==> src/rtl/fetch_ctrl.sv <==
// Instruction-fetch sequencer: one outstanding memory read at a time, pushes each
// returned word with its pc to the instruction queue, and handles misbranch flushes.
module fetch_ctrl #(
  parameter int                    ADDR_WIDTH = 32,
  parameter int                    INST_WIDTH = 32,
  parameter logic [ADDR_WIDTH-1:0] BOOT_ADDR  = '0
) (
  input  logic                  clk,
  input  logic                  rst,
  output logic                  out_pc_ena,
  output logic [ADDR_WIDTH-1:0] out_last_pc,
  output logic [INST_WIDTH-1:0] out_last_inst,
  input  logic [ADDR_WIDTH-1:0] in_next_pc,
  input  logic                  in_clear_all,
  output logic                  out_mem_req,
  output logic [ADDR_WIDTH-1:0] out_mem_addr,
  input  logic                  in_mem_ready,
  input  logic                  in_mem_valid,
  input  logic [INST_WIDTH-1:0] in_mem_data,
  output logic                  out_inst_valid,
  output logic [INST_WIDTH-1:0] out_inst,
  output logic [ADDR_WIDTH-1:0] out_inst_pc,
  input  logic                  in_queue_full,
  output logic [2:0]            dbg_state
);

  // Handshakes: a memory request transfers on the cycle out_mem_req && in_mem_ready,
  // and req/addr stay stable until then; in_mem_valid and out_inst_valid are
  // single-cycle strobes with no back-pressure other than in_queue_full.
  typedef enum logic [2:0] {
    S_FETCH    = 3'd0,
    S_WAIT     = 3'd1,
    S_DISPATCH = 3'd2,
    S_NEXT     = 3'd3,
    S_DROP     = 3'd4
  } state_t;

  state_t                state_q, state_d;
  logic [ADDR_WIDTH-1:0] fetch_q, fetch_d;
  logic [INST_WIDTH-1:0] buf_q, buf_d;

  always_ff @(posedge clk or negedge rst) begin
    if (!rst) begin
      state_q <= S_FETCH;
      fetch_q <= BOOT_ADDR;
      buf_q   <= '0;
    end else begin
      state_q <= state_d;
      fetch_q <= fetch_d;
      buf_q   <= buf_d;
    end
  end

  always_comb begin
    state_d        = state_q;
    fetch_d        = fetch_q;
    buf_d          = buf_q;
    out_mem_req    = 1'b0;
    out_pc_ena     = 1'b0;
    out_inst_valid = 1'b0;
    out_last_pc    = '0;
    out_last_inst  = '0;
    out_inst_pc    = '0;
    out_inst       = '0;
    unique case (state_q)
      S_FETCH: begin
        out_mem_req = 1'b1;
        if (in_clear_all) state_d = in_mem_ready ? S_DROP : S_NEXT;
        else if (in_mem_ready) state_d = S_WAIT;
      end
      S_WAIT: begin
        if (in_mem_valid) begin
          if (in_clear_all) begin
            state_d = S_NEXT;
          end else begin
            buf_d   = in_mem_data;
            state_d = S_DISPATCH;
          end
        end else if (in_clear_all) begin
          state_d = S_DROP;
        end
      end
      S_DISPATCH: begin
        out_last_pc   = fetch_q;
        out_inst_pc   = fetch_q;
        out_last_inst = buf_q;
        out_inst      = buf_q;
        if (in_clear_all) begin
          state_d = S_NEXT;
        end else if (!in_queue_full) begin
          out_inst_valid = 1'b1;
          out_pc_ena     = 1'b1;
          state_d        = S_NEXT;
        end
      end
      S_NEXT: begin
        // Staying here on a flush lets the PC unit's corrected pc arrive next cycle.
        fetch_d = in_next_pc;
        if (!in_clear_all) state_d = S_FETCH;
      end
      S_DROP: begin
        if (in_mem_valid) state_d = S_NEXT;
      end
      default: state_d = S_FETCH;
    endcase
    if (in_clear_all) out_pc_ena = 1'b1;
    // Reset state is FETCH, but nothing may be requested or enabled while held in reset.
    if (!rst) begin
      out_mem_req = 1'b0;
      out_pc_ena  = 1'b0;
    end
  end

  assign out_mem_addr = fetch_q;
  assign dbg_state    = state_q;

endmodule

==> config.mk <==
export PLATFORM = asap7
export DESIGN_NAME = fetch_ctrl
export DESIGN_NICKNAME = d
export VERILOG_FILES = /design/src/rtl/fetch_ctrl.sv
export SDC_FILE = /design/constraint.sdc
export NUM_CORES = 1
export LEC_CHECK = 0
export ABC_CLOCK_PERIOD_IN_PS = 230
export BUFFER_PORTS_ARGS = -buffer_cell BUFx4_ASAP7_75t_R
export CORE_MARGIN = 1
export CORE_UTILIZATION = 43
export CORNER = BC
export CTS_CLUSTER_DIAMETER = 15
export DETAILED_ROUTE_END_ITERATION = 7
export GPL_TIMING_DRIVEN = 0
export PLACE_DENSITY = 0.9
export SLEW_MARGIN = 15
export SYNTH_ARGS = -nofsm -noshare
export SYNTH_HDL_FRONTEND = slang
export SYNTH_SLANG_ARGS = --single-unit
==> constraint.sdc <==
# times in ps, capacitances in fF
create_clock -name clk -period 230 [get_ports clk]
set_clock_uncertainty 20 [all_clocks]
set_input_delay 46 -clock clk [delete_from_list [all_inputs] [get_ports clk]]
set_output_delay 46 -clock clk [all_outputs]
set_load 1 [all_outputs]
==> run metrics, run 1 <==
Clk pin slew, worst setup/hold paths=approximately 16 ps; WP data required=approximately 160 ps; Seq cells post-synth=67; CP Cell Sequence=BUFx6f -> INVx5 -> OR3x2 -> BUFx6f -> BUFx12f -> NOR2x2 -> BUFx3 -> BUFx6f; post-synthesis adder-cell area fraction=0%; fmax=roughly 3500 MHz; CP Class=register to output pin; Net Sw Power=between 0.001 and 0.0015 W; Die ar.=roughly 190 µm²; HP Class=input port to register; largest family of logic cells by synthesized area=simple AND/OR/NAND/NOR gates; fin cells=between 900 and 1000; Gate power share=between 60% and 70%; critical path peak fanout=5; crit-path leading delay family=buffers and inverters; worst setup margin=-59.2 ps; Cells after Synth=roughly 420; area leader, netlist=DFFASRHQNx1; Setup-failing EPs final=roughly 130; Final Max Slew Viols=0; Ant. Diodes=0; Leakage=roughly 72 nW; H-Tree Depth=3; pwr/cell area=37800 mW/mm²; worst path arrival time=~220 ps; synthesized area per cell=between 0.1 and 0.15 µm²; Max Cap Viol=0; Post-DRT Antenna Nets=0; Area after DPL=roughly 90 µm²; CP peak stage delay=about 43 ps; DP HPWL=1260 µm; status=finished with violations; Die Span Y=13.6 µm; Root Driver=BUFx4; CTS buffer count=9; Pint=roughly 0.0026 W; critical path launch point type=register; Worst Tran Pin Value=roughly 85 ps; worst rel slew slack=approximately three quarters; post-layout min period=just under 300 ps; violated checks=setup timing; share of cells above drive strength 1=between 60% and 70%; Rows=42; Mapped Area=58.2 µm²; routability congestion estimate=0.583; final hold violations=0; Sink Count=67; top cells by area, synth=DFFASRHQNx1 44%, NOR2x1 17%, AO21x2 8.4%; area fraction of the dominant cell type after synthesis=between 40 and 50%; Setup crit end kind=output pin; Starting Density=between 40% and 50%; GRT Total Usage=between 10% and 20%; Reg2Reg Setup Slack=between 4 and 5 ps; synth-to-layout area growth=80.9%; CP dominant cell by count=BUFx6f; clock buffer depth=2; XOR/XNOR Fraction of Synth Area=0%; Peak VDD IR=between 10000 and 15000 µV; M4 GRT Util=approximately 5.3%; I/O Pins=between 200 and 250; Hold Crit Endpoint=dbg_state[2]; CP max stage cell=DFFASRHQNx1; fin crit share=126%; Hold Path Origin=in_mem_valid; drt wl/cell=around 2.1 µm; unrepaired setup endpoints after global routing=true; Vias=approximately 5400; Post-route DRC=0; Vias/cell=approximately 6; Compound-Gate Fraction of Synth Area=a little over an eighth; sequential share of the synthesized area=a little over two fifths; Fin Setup TNS=-6548 ps; Hold Path Depth=3; GRT Max-Usage Layer=M3; Clk network pwr share=under 10%; Core ar.=~130 µm²; cell depth of the worst setup path=8; Reg2Reg Depth=8; 1st-pass router iterations=4; synth warn=1; grt M2 use=about 23%; Initial DRC Count=73; simple-gate portion of the synthesized area=23.9%; fin nets=around 890; number of global-route vias before repair=between 5000 and 6000; final wirelength=just under 2000 µm; pin count of the biggest net entering global routing=70; Buf+Inv Stages, Crit Path=6; dpl cells=roughly 800; gr ovfl total=0; Hold WS=4.78 ps; first-pass GRT wire length=approximately 2800 µm; power consumption=approximately 0.004 W; Die X=~14 µm; TritonCTS clock tree=built; Netlist cell types=28; worst reg2reg startpoint=dbg_state[2]; Net Sw Frac=a little over a third; post-route cell area=105 µm²; sequential share of power=a little over a quarter; PortBufs=around 240; worst skew pair latency=46 ps; FF-to-FF End=buf_q[4]; GR Util M3=26.8%
-- state kept, by name, indices dropped and copies added (netlist names) --
signal        flops
buf_q            32
out_mem_addr     32
dbg_state         3
-- worst max path at each step --
stage | startpoint | end | slack (ps)
2_1_floorplan | dbg_state[0] | out_last_pc[0] | -7
3_3_place_gp | dbg_state[0] | out_last_pc[0] | -34
3_5_place_dp | dbg_state[0] | out_last_pc[0] | -36
4_1_cts | dbg_state[1] | out_last_inst[12] | -57
5_1_grt | dbg_state[2] | out_last_pc[26] | -67
6_report | dbg_state[2] | out_last_pc[28] | -59
-- worst min-delay path, delay by kind of cell --
kind | cells | cell delay [ps]
buffers and inverters | 1 | 17
and+or+nand+nor | 1 | 15
AOI/OAI and AO/OA | 1 | 6
-- power by group through the flow --
stage                     sequential [W]  combinational, W  clock [W]
after floorplan                  0.00100           0.00133          0
after global placement           0.00103           0.00205          0
after detailed placement         0.00103           0.00208          0
after CTS                        0.00105           0.00248   0.000369
after global routing             0.00107           0.00264   0.000384
final                            0.00105           0.00256   0.000368
-- metrics by stage --
| stage | setup slack, ps | util [%] |
|---|---|---|
| after floorplan | -6.63 | - |
| after global placement | -33.7 | 67.7 |
| after detailed placement | -35.7 | 67.7 |
| after CTS | -56.9 | 78.8 |
| after global routing | -67.4 | 80.4 |
| final | -59.2 | 80.4 |
-- cell families after synthesis --
kind of cell / count (synthesis)
AOI/OAI and AO/OA: 77
other: 1
buffers and inverters: 128
DFF: 67
and+or+nand+nor: 146
-- synthesized netlist by cell type --
library cell,n
NOR2x1,113
DFFASRHQNx1,67
BUFx2,64
AO21x2,48
INVx1,36
AO21x1,21
NOR2x2,16
BUFx12f,14
BUFx3,7
INVx2,3
OA21x2,3
OR3x1,3
AND3x1,2
AND3x2,2
AND4x1,2
AO32x1,2
BUFx6f,2
NAND2x1,2
OAI21x1,2
OR4x1,2
AND5x1,1
AO22x1,1
BUFx4f,1
INVx4,1
NAND2x2,1
OR3x2,1
OR5x1,1
TIEHIx1,1
-- cell type report --
type	instances	area, µm²
Tie cell	67	2.93
Fill cell	469	25.7
Inverter	40	1.88
Timing Repair Buffer	327	37.0
Multi-Input combinational cell	223	23.8
Buffer	86	9.80
Sequential cell	67	25.4
Tap cell	84	2.45
Clock buffer	14	1.97
-- layer usage --
| layer | vias up | share of wire (%) | routed length, µm |
|---|---|---|---|
| M7 | - | 0 | 0 |
| M5 | 0 | 4.7 | 90 |
| M3 | 549 | 52 | 996 |
| M4 | 113 | 14 | 270 |
| M2 | 2792 | 30 | 571 |
| M1 | 1970 | - | - |
| M6 | 0 | 0 | 0 |
-- timing repair --
action,4_1_cts,5_1_grt
resized for setup,255,42
hold buffers,63,8
cloned,7,0
setup buffers,8,6
setup endpoints to repair,130,131
hold endpoints to repair,63,25
pin swaps,2,2
-- cells in the final DEF (no fill, tap or decap), drive strengths merged, types with 3 or more instances in the layout --
master     instances
OR3                4
TIEHI             67
AO21              69
NAND2              3
NOR2             129
AND3               4
INV               40
BUF              427
OA21               3
DFFASRHQN         67
No activity file was read; power rests on OpenSTA's default activity.
==> run 2: changes to the inputs <==
--- a/config.mk
+++ b/config.mk
@@ -10,3 +10,3 @@
 export CORE_MARGIN = 1
-export CORE_UTILIZATION = 43
+export CORE_UTILIZATION = 40
 export CORNER = BC
@@ -15,3 +15,3 @@
 export GPL_TIMING_DRIVEN = 0
-export PLACE_DENSITY = 0.9
+export PLACE_DENSITY = 0.81
 export SLEW_MARGIN = 15
==> constraint.sdc (replaced) <==
# times in ps, capacitances in fF
create_clock -name clk -period 230 [get_ports clk]
set_clock_uncertainty 20 [all_clocks]
set_input_delay 11.5 -clock clk [delete_from_list [all_inputs] [get_ports clk]]
set_output_delay 11.5 -clock clk [all_outputs]
set_load 1 [all_outputs]
==> run 2 against run 1 <==
Net effect:
- the flow still finishes with violations (setup timing)
- sequential share of layout area is 2.7 points lower
- total power is 8.5% higher
- via count is 16% higher
- flip-flop and latch count stayed put
- first-iteration DRC count is 21% higher
- fmax is 12% higher
- utilization is 2.9 points higher
- critical path type unchanged
- critical endpoint is now out_last_pc[23]
- largest cell class unchanged
==> run metrics, run 2 (synthesis results as in run 1) <==
area occupied by multi-input gates=24.0 µm² (was 23.8 µm²); routability congestion estimate=0.546 (was 0.583); M2 wire length=688 µm (was 571 µm); CP peak stage delay=51 ps (was 43 ps); Leakage=79.1 nW (was 71.7 nW); Die Span Y=14.1 µm (was 13.6 µm); fin util=83.2% (was 80.4%); DP HPWL=1210 µm (was 1260 µm); PortBufs=235 (unchanged); post-layout min period=258 ps (was 289 ps); Max Cap Viol=0 (unchanged); worst skew pair latency=46 ps (about the same); Vias=6302 (was 5424); worst reg2reg startpoint=dbg_state[0] (was dbg_state[2]); drt wl/cell=2.02 µm (was 2.12 µm); Post-DRT Antenna Nets=0 (unchanged); Setup-failing EPs final=130 (was 131); clock buffer depth=2 (unchanged); Hold Path Origin=in_mem_data[11] (was in_mem_valid); Hold Crit Endpoint=buf_q[11] (was dbg_state[2]); CP dominant cell by count=BUFx12f (was BUFx6f); unrepaired setup endpoints after global routing=true (unchanged); fin cells=1094 (was 908); Sink Count=67 (unchanged); final wirelength=2210 µm (was 1930 µm); violated checks=setup timing (unchanged); Vias/cell=5.76 (was 5.97); synth-to-layout area growth=104% (was 80.9%); H-Tree Depth=3 (unchanged); Peak VDD IR=8600 µV (was 12300 µV); Hold Path Depth=5 (was 3); Register Area=25.4 µm² (unchanged); 1st-pass router iterations=3 (was 4); Rows=44 (was 42); commonest non-fill, non-tap cell in the layout=BUFx2 (was BUFx4); fmax=3870 MHz (was 3460 MHz); first-pass GRT wire length=3040 µm (was 2770 µm); gr ovfl total=0 (unchanged); pin count of the biggest net entering global routing=70 (unchanged); Starting Density=40.9% (was 44.4%); worst path arrival time=227 ps (was 223 ps); CP max stage cell=DFFASRHQNx1 (unchanged); Hold WS=1.81 ps (was 4.78 ps); final hold violations=0 (unchanged); Ant. Diodes=0 (unchanged); FF-to-FF End=buf_q[3] (was buf_q[4]); Clk pin slew, worst setup/hold paths=16 ps (about the same); worst setup margin=-28.4 ps (was -59.2 ps); GRT Total Usage=12.2% (was 12.0%); share of cells above drive strength 1=72.1% (was 65.7%); pwr/cell area=36400 mW/mm² (was 37800 mW/mm²); Post-route DRC=0 (unchanged); CP Cell Sequence=INVx3 -> OR3x2 -> BUFx12f -> BUFx12f -> NOR2x2 -> BUFx3 -> BUFx6f (was BUFx6f -> INVx5 -> OR3x2 -> BUFx6f -> BUFx12f -> NOR2x2 -> BUFx3 -> BUFx6f); Final Max Slew Viols=0 (unchanged); dpl cells=808 (was 804); Setup crit end kind=output pin (unchanged); Buf+Inv Stages, Crit Path=5 (was 6); WP data required=199 ps (was 164 ps); DR WL M3=1150 µm (was 996 µm); I/O Pins=236 (unchanged); crit-path leading delay family=buffers and inverters (unchanged); Worst Tran Pin Value=239 ps (was 84.9 ps); worst rel slew slack=25.4% (was 73.5%); most frequent cells in the layout=267 x BUFx2, 136 x BUFx4, 109 x BUFx6f, 72 x NOR2x1, 68 x BUFx3 (was 133 x BUFx4, 112 x BUFx6f, 81 x BUFx2, 74 x NOR2x1, 69 x BUFx3); CTS buffer count=9 (unchanged); layout filler cell count=457 (was 469); Reg2Reg Setup Slack=8 ps (was 5 ps); HP Class=input port to register (unchanged); Core ar.=142 µm² (was 131 µm²); TritonCTS clock tree=built (unchanged); status=finished with violations (unchanged); critical path launch point type=register (unchanged); CP Class=register to output pin (unchanged); Die X=14.1 µm (was 13.6 µm); cell depth of the worst setup path=7 (was 8); Root Driver=BUFx4 (unchanged); number of global-route vias before repair=5812 (was 5280); Die ar.=198 µm² (was 186 µm²); Reg2Reg Depth=7 (was 8); fin crit share=112% (was 126%); critical path peak fanout=7 (was 5); fin nets=1071 (was 891); M4 wire length=269 µm (was 270 µm); Initial DRC Count=88 (was 73)
## run 2: cell types whose count changed in the layout (fill, tap and decap cells not counted), sizes merged
cell | previous run | this run
BUF | 427 | 609
## run 2: cell type report
| cell class | count | area share (%) |
|---|---|---|
| clock buffer | 16 | 1.65 |
| tap | 88 | 2.16 |
| multi-input combinational | 223 | 20.2 |
| timing repair buffer | 507 | 42.1 |
| inverter | 40 | 1.56 |
| tie | 67 | 2.47 |
| buffer | 86 | 8.39 |
| sequential | 67 | 21.4 |
## run 2: power breakdown
| part | switching, W | internal [W] | total (W) | leakage, nW |
|---|---|---|---|---|
| logic | 0.00107 | 0.00183 | 0.00290 | 69.9 |
| clock network | 0.000155 | 0.000207 | 0.000361 | 1.58 |
| registers | 0.000307 | 0.000752 | 0.00106 | 7.69 |
## run 2: what timing repair did
item | in CTS | in global routing
endpoints found under the hold margin | 134 | 126
setup buffers | 8 | 4
hold buffers | 168 | 86
gates cloned | 6 | 0
setup endpoints to repair | 130 | 130
pin swaps | 2 | 1
resized for setup | 328 | 7
## run 2: worst reg2reg max path, delay by kind of cell (launching register included)
kind,cells,stage delay (ps)
simple gates,1,33
flops,1,52
buf+inv,5,85
compound gates,1,19
## run 2: how the worst max path moves through the flow
stage                 startpoint         endpoint  slack [ps]
floorplan           dbg_state[0]   out_last_pc[0]          26
global placement    dbg_state[0]   out_last_pc[1]          -1
detailed placement  dbg_state[0]   out_last_pc[3]          -9
CTS                 dbg_state[1]   out_last_pc[3]         -26
global route        dbg_state[2]  out_last_pc[23]         -36
finish              dbg_state[2]  out_last_pc[23]         -28
## run 2: metrics by stage
stage | TNS [ps] | setup WS [ps] | power [W] | instance area, µm²
2_1_floorplan | 0 | 26.2 | 0.00227 | 61.1
3_3_place_gp | -5.37 | -1.17 | 0.00302 | 87.6
3_5_place_dp | -184 | -8.84 | 0.00305 | 87.6
4_1_cts | -2408 | -25.9 | 0.00417 | 112
5_1_grt | -3422 | -36.1 | 0.00444 | 119
6_report | -2424 | -28.4 | 0.00432 | 119
## run 2: routing by layer
| metal | vias to the layer above | share of wire, % | track usage [%] |
|---|---|---|---|
| M1 | 2332 | - | - |
| M2 | 3318 | 31 | 24.2 |
| M3 | 537 | 52 | 26.5 |
| M4 | 115 | 12 | 4.19 |
| M5 | 0 | 4.7 | 4.27 |
| M6 | 0 | 0 | 0 |
| M7 | - | 0 | 0 |
==> run 3: changes to the inputs <==
PLACE_DENSITY = 0.85   (was 0.81)
==> run 3 against run 2 <==
Net effect:
- the flow still finishes with violations (setup timing)
- routed wire length fell by 1.4%
- highest routed layer unchanged
- non-clock buffer count down 21
- via count decreased by 1.3%
- cell count fell by 2.0%
- sequential share of layout area up 0.39 points
- flip-flop and latch count unchanged
- sequential power about the same
- largest cell class unchanged
- final area fell by 1.8%
- clock-buffer cell count fell by 1
- register-to-register slack worse by 2 ps
- die area did not move
- fmax rose by 0.33%
==> run metrics, run 3 (synthesis results as in run 1) <==
status=finished with violations (unchanged); violated checks=setup timing (unchanged); Rows=44 (unchanged); pwr/cell area=36800 mW/mm² (was 36400 mW/mm²); Reg2Reg Setup Slack=6 ps (was 8 ps); HP Class=input port to register (unchanged); crit-path leading delay family=buffers and inverters (unchanged); Starting Density=40.9% (unchanged); Die Span Y=14.1 µm (unchanged); H-Tree Depth=3 (unchanged); fin util=81.7% (was 83.2%); Hold Path Depth=5 (unchanged); final wirelength=2180 µm (was 2210 µm); Vias=6218 (was 6302); Reg2Reg Depth=7 (unchanged); CP peak stage delay=43 ps (was 51 ps); pin count of the biggest net entering global routing=70 (unchanged); DP HPWL=1210 µm (about the same); GRT Total Usage=12.0% (was 12.2%); FF-to-FF End=buf_q[7] (was buf_q[3]); Initial DRC Count=118 (was 88); post-layout min period=258 ps (about the same); CP max stage cell=DFFASRHQNx1 (unchanged); worst skew pair latency=45 ps (was 46 ps); Sink Count=67 (unchanged); Hold Crit Endpoint=out_mem_addr[29] (was buf_q[11]); critical path launch point type=register (unchanged); worst path arrival time=226 ps (was 227 ps); layout filler cell count=504 (was 457); Worst Tran Pin Value=249 ps (was 239 ps); clock buffer depth=2 (unchanged); final hold violations=0 (unchanged); drt wl/cell=2.03 µm (was 2.02 µm); fin crit share=112% (about the same); worst rel slew slack=22.1% (was 25.4%); Buf+Inv Stages, Crit Path=6 (was 5); critical path peak fanout=8 (was 7); CTS buffer count=9 (unchanged); 1st-pass router iterations=3 (unchanged); share of cells above drive strength 1=71.2% (was 72.1%); Clk pin slew, worst setup/hold paths=16 ps (about the same); Ant. Diodes=0 (unchanged); unrepaired setup endpoints after global routing=true (unchanged); PortBufs=235 (unchanged); Max Cap Viol=0 (unchanged); Register Area=25.4 µm² (unchanged); most frequent cells in the layout=246 x BUFx2, 143 x BUFx4, 102 x BUFx6f, 74 x NOR2x1, 68 x BUFx3 (was 267 x BUFx2, 136 x BUFx4, 109 x BUFx6f, 72 x NOR2x1, 68 x BUFx3); routability congestion estimate=0.569 (was 0.546); area occupied by multi-input gates=23.8 µm² (was 24.0 µm²); number of global-route vias before repair=5982 (was 5812); synth-to-layout area growth=100% (was 104%); CP Class=register to output pin (unchanged); Vias/cell=5.80 (was 5.76); Area after DPL=87.6 µm² (unchanged); Setup-failing EPs final=129 (was 130); Peak VDD IR=8690 µV (was 8600 µV); fin nets=1050 (was 1071); first-pass GRT wire length=3010 µm (was 3040 µm); Root Driver=BUFx4 (unchanged); Fin Setup TNS=-2177 ps (was -2424 ps); Hold Path Origin=in_next_pc[29] (was in_mem_data[11]); Final Max Slew Viols=0 (unchanged); I/O Pins=236 (unchanged); fmax=3880 MHz (was 3870 MHz); gr ovfl total=0 (unchanged); worst setup margin=-27.6 ps (was -28.4 ps); WP data required=199 ps (about the same); Die ar.=198 µm² (unchanged); CP Cell Sequence=BUFx6f -> INVx5 -> OR3x2 -> BUFx12f -> BUFx12f -> NOR2x2 -> BUFx3 -> BUFx6f (was INVx3 -> OR3x2 -> BUFx12f -> BUFx12f -> NOR2x2 -> BUFx3 -> BUFx6f); Leakage=77.2 nW (was 79.1 nW); Post-DRT Antenna Nets=0 (unchanged); TritonCTS clock tree=built (unchanged); Setup crit end kind=output pin (unchanged); Die X=14.1 µm (unchanged); worst reg2reg startpoint=dbg_state[0] (unchanged); commonest non-fill, non-tap cell in the layout=BUFx2 (unchanged); Core ar.=142 µm² (unchanged); Post-route DRC=0 (unchanged); post-route cell area=116 µm² (was 119 µm²)
run 3: what timing repair did:
action                                  CTS  global route
gates cloned                              6             0
endpoints found under the hold margin   134           112
setup buffers                             7             3
endpoints found under the setup margin  130           129
hold buffers                            168            66
pin swaps                                 1             1
gates resized for setup                 265            51
run 3: final cells by class:
type | count | area share (%)
Buffer | 87 | 8.52
Clock buffer | 15 | 1.67
Tap cell | 88 | 2.20
Multi-Input combinational cell | 223 | 20.5
Timing Repair Buffer | 485 | 41.2
Tie cell | 67 | 2.52
Sequential cell | 67 | 21.8
Inverter | 40 | 1.62
run 3: stage by stage:
stage,instances,total power (W),setup slack (ps),hold slack (ps)
floorplan,485,0.00227,26.2,-25.4
global placement,808,0.00302,-1.59,11.9
detailed placement,808,0.00304,-3.69,12.1
CTS,1003,0.00409,-21.7,-35.3
global route,1072,0.00440,-35.6,-0.883
finish,1072,0.00429,-27.6,1.33
run 3: worst max-delay path by stage:
stage / from / end / slack (ps) / cells after the start
2_1_floorplan: dbg_state[0] / out_last_pc[0] / 26 / 7
3_3_place_gp: dbg_state[0] / out_last_pc[12] / -2 / 8
3_5_place_dp: dbg_state[0] / out_last_pc[4] / -4 / 8
4_1_cts: dbg_state[1] / out_last_inst[11] / -22 / 7
5_1_grt: dbg_state[2] / out_last_pc[14] / -36 / 8
6_report: dbg_state[2] / out_last_pc[14] / -28 / 8
run 3: worst reg2reg max path, stage delays in order (launching register included):
cell and delay [ps]:
DFFASRHQNx1 52, INVx4 9, BUFx3 20, AND5x1 33, BUFx6f 20, BUFx3 25, AO21x2 20, BUFx2 12
run 3: routing by layer:
layer	routed length, µm	track usage [%]	part of all wire (%)
M2	649	23.6	30
M3	1170	26.5	54
M4	261	4.09	12
M5	94	3.95	4.3
M6	0	0	0
M7	0	0	0
run 3: power breakdown:
part / internal (W) / switching, W / leakage (nW)
logic: 0.00181 / 0.00106 / 67.9
registers: 0.000752 / 0.000306 / 7.69
clock network: 0.000211 / 0.000151 / 1.61
total: 0.00277 / 0.00152 / 77.2
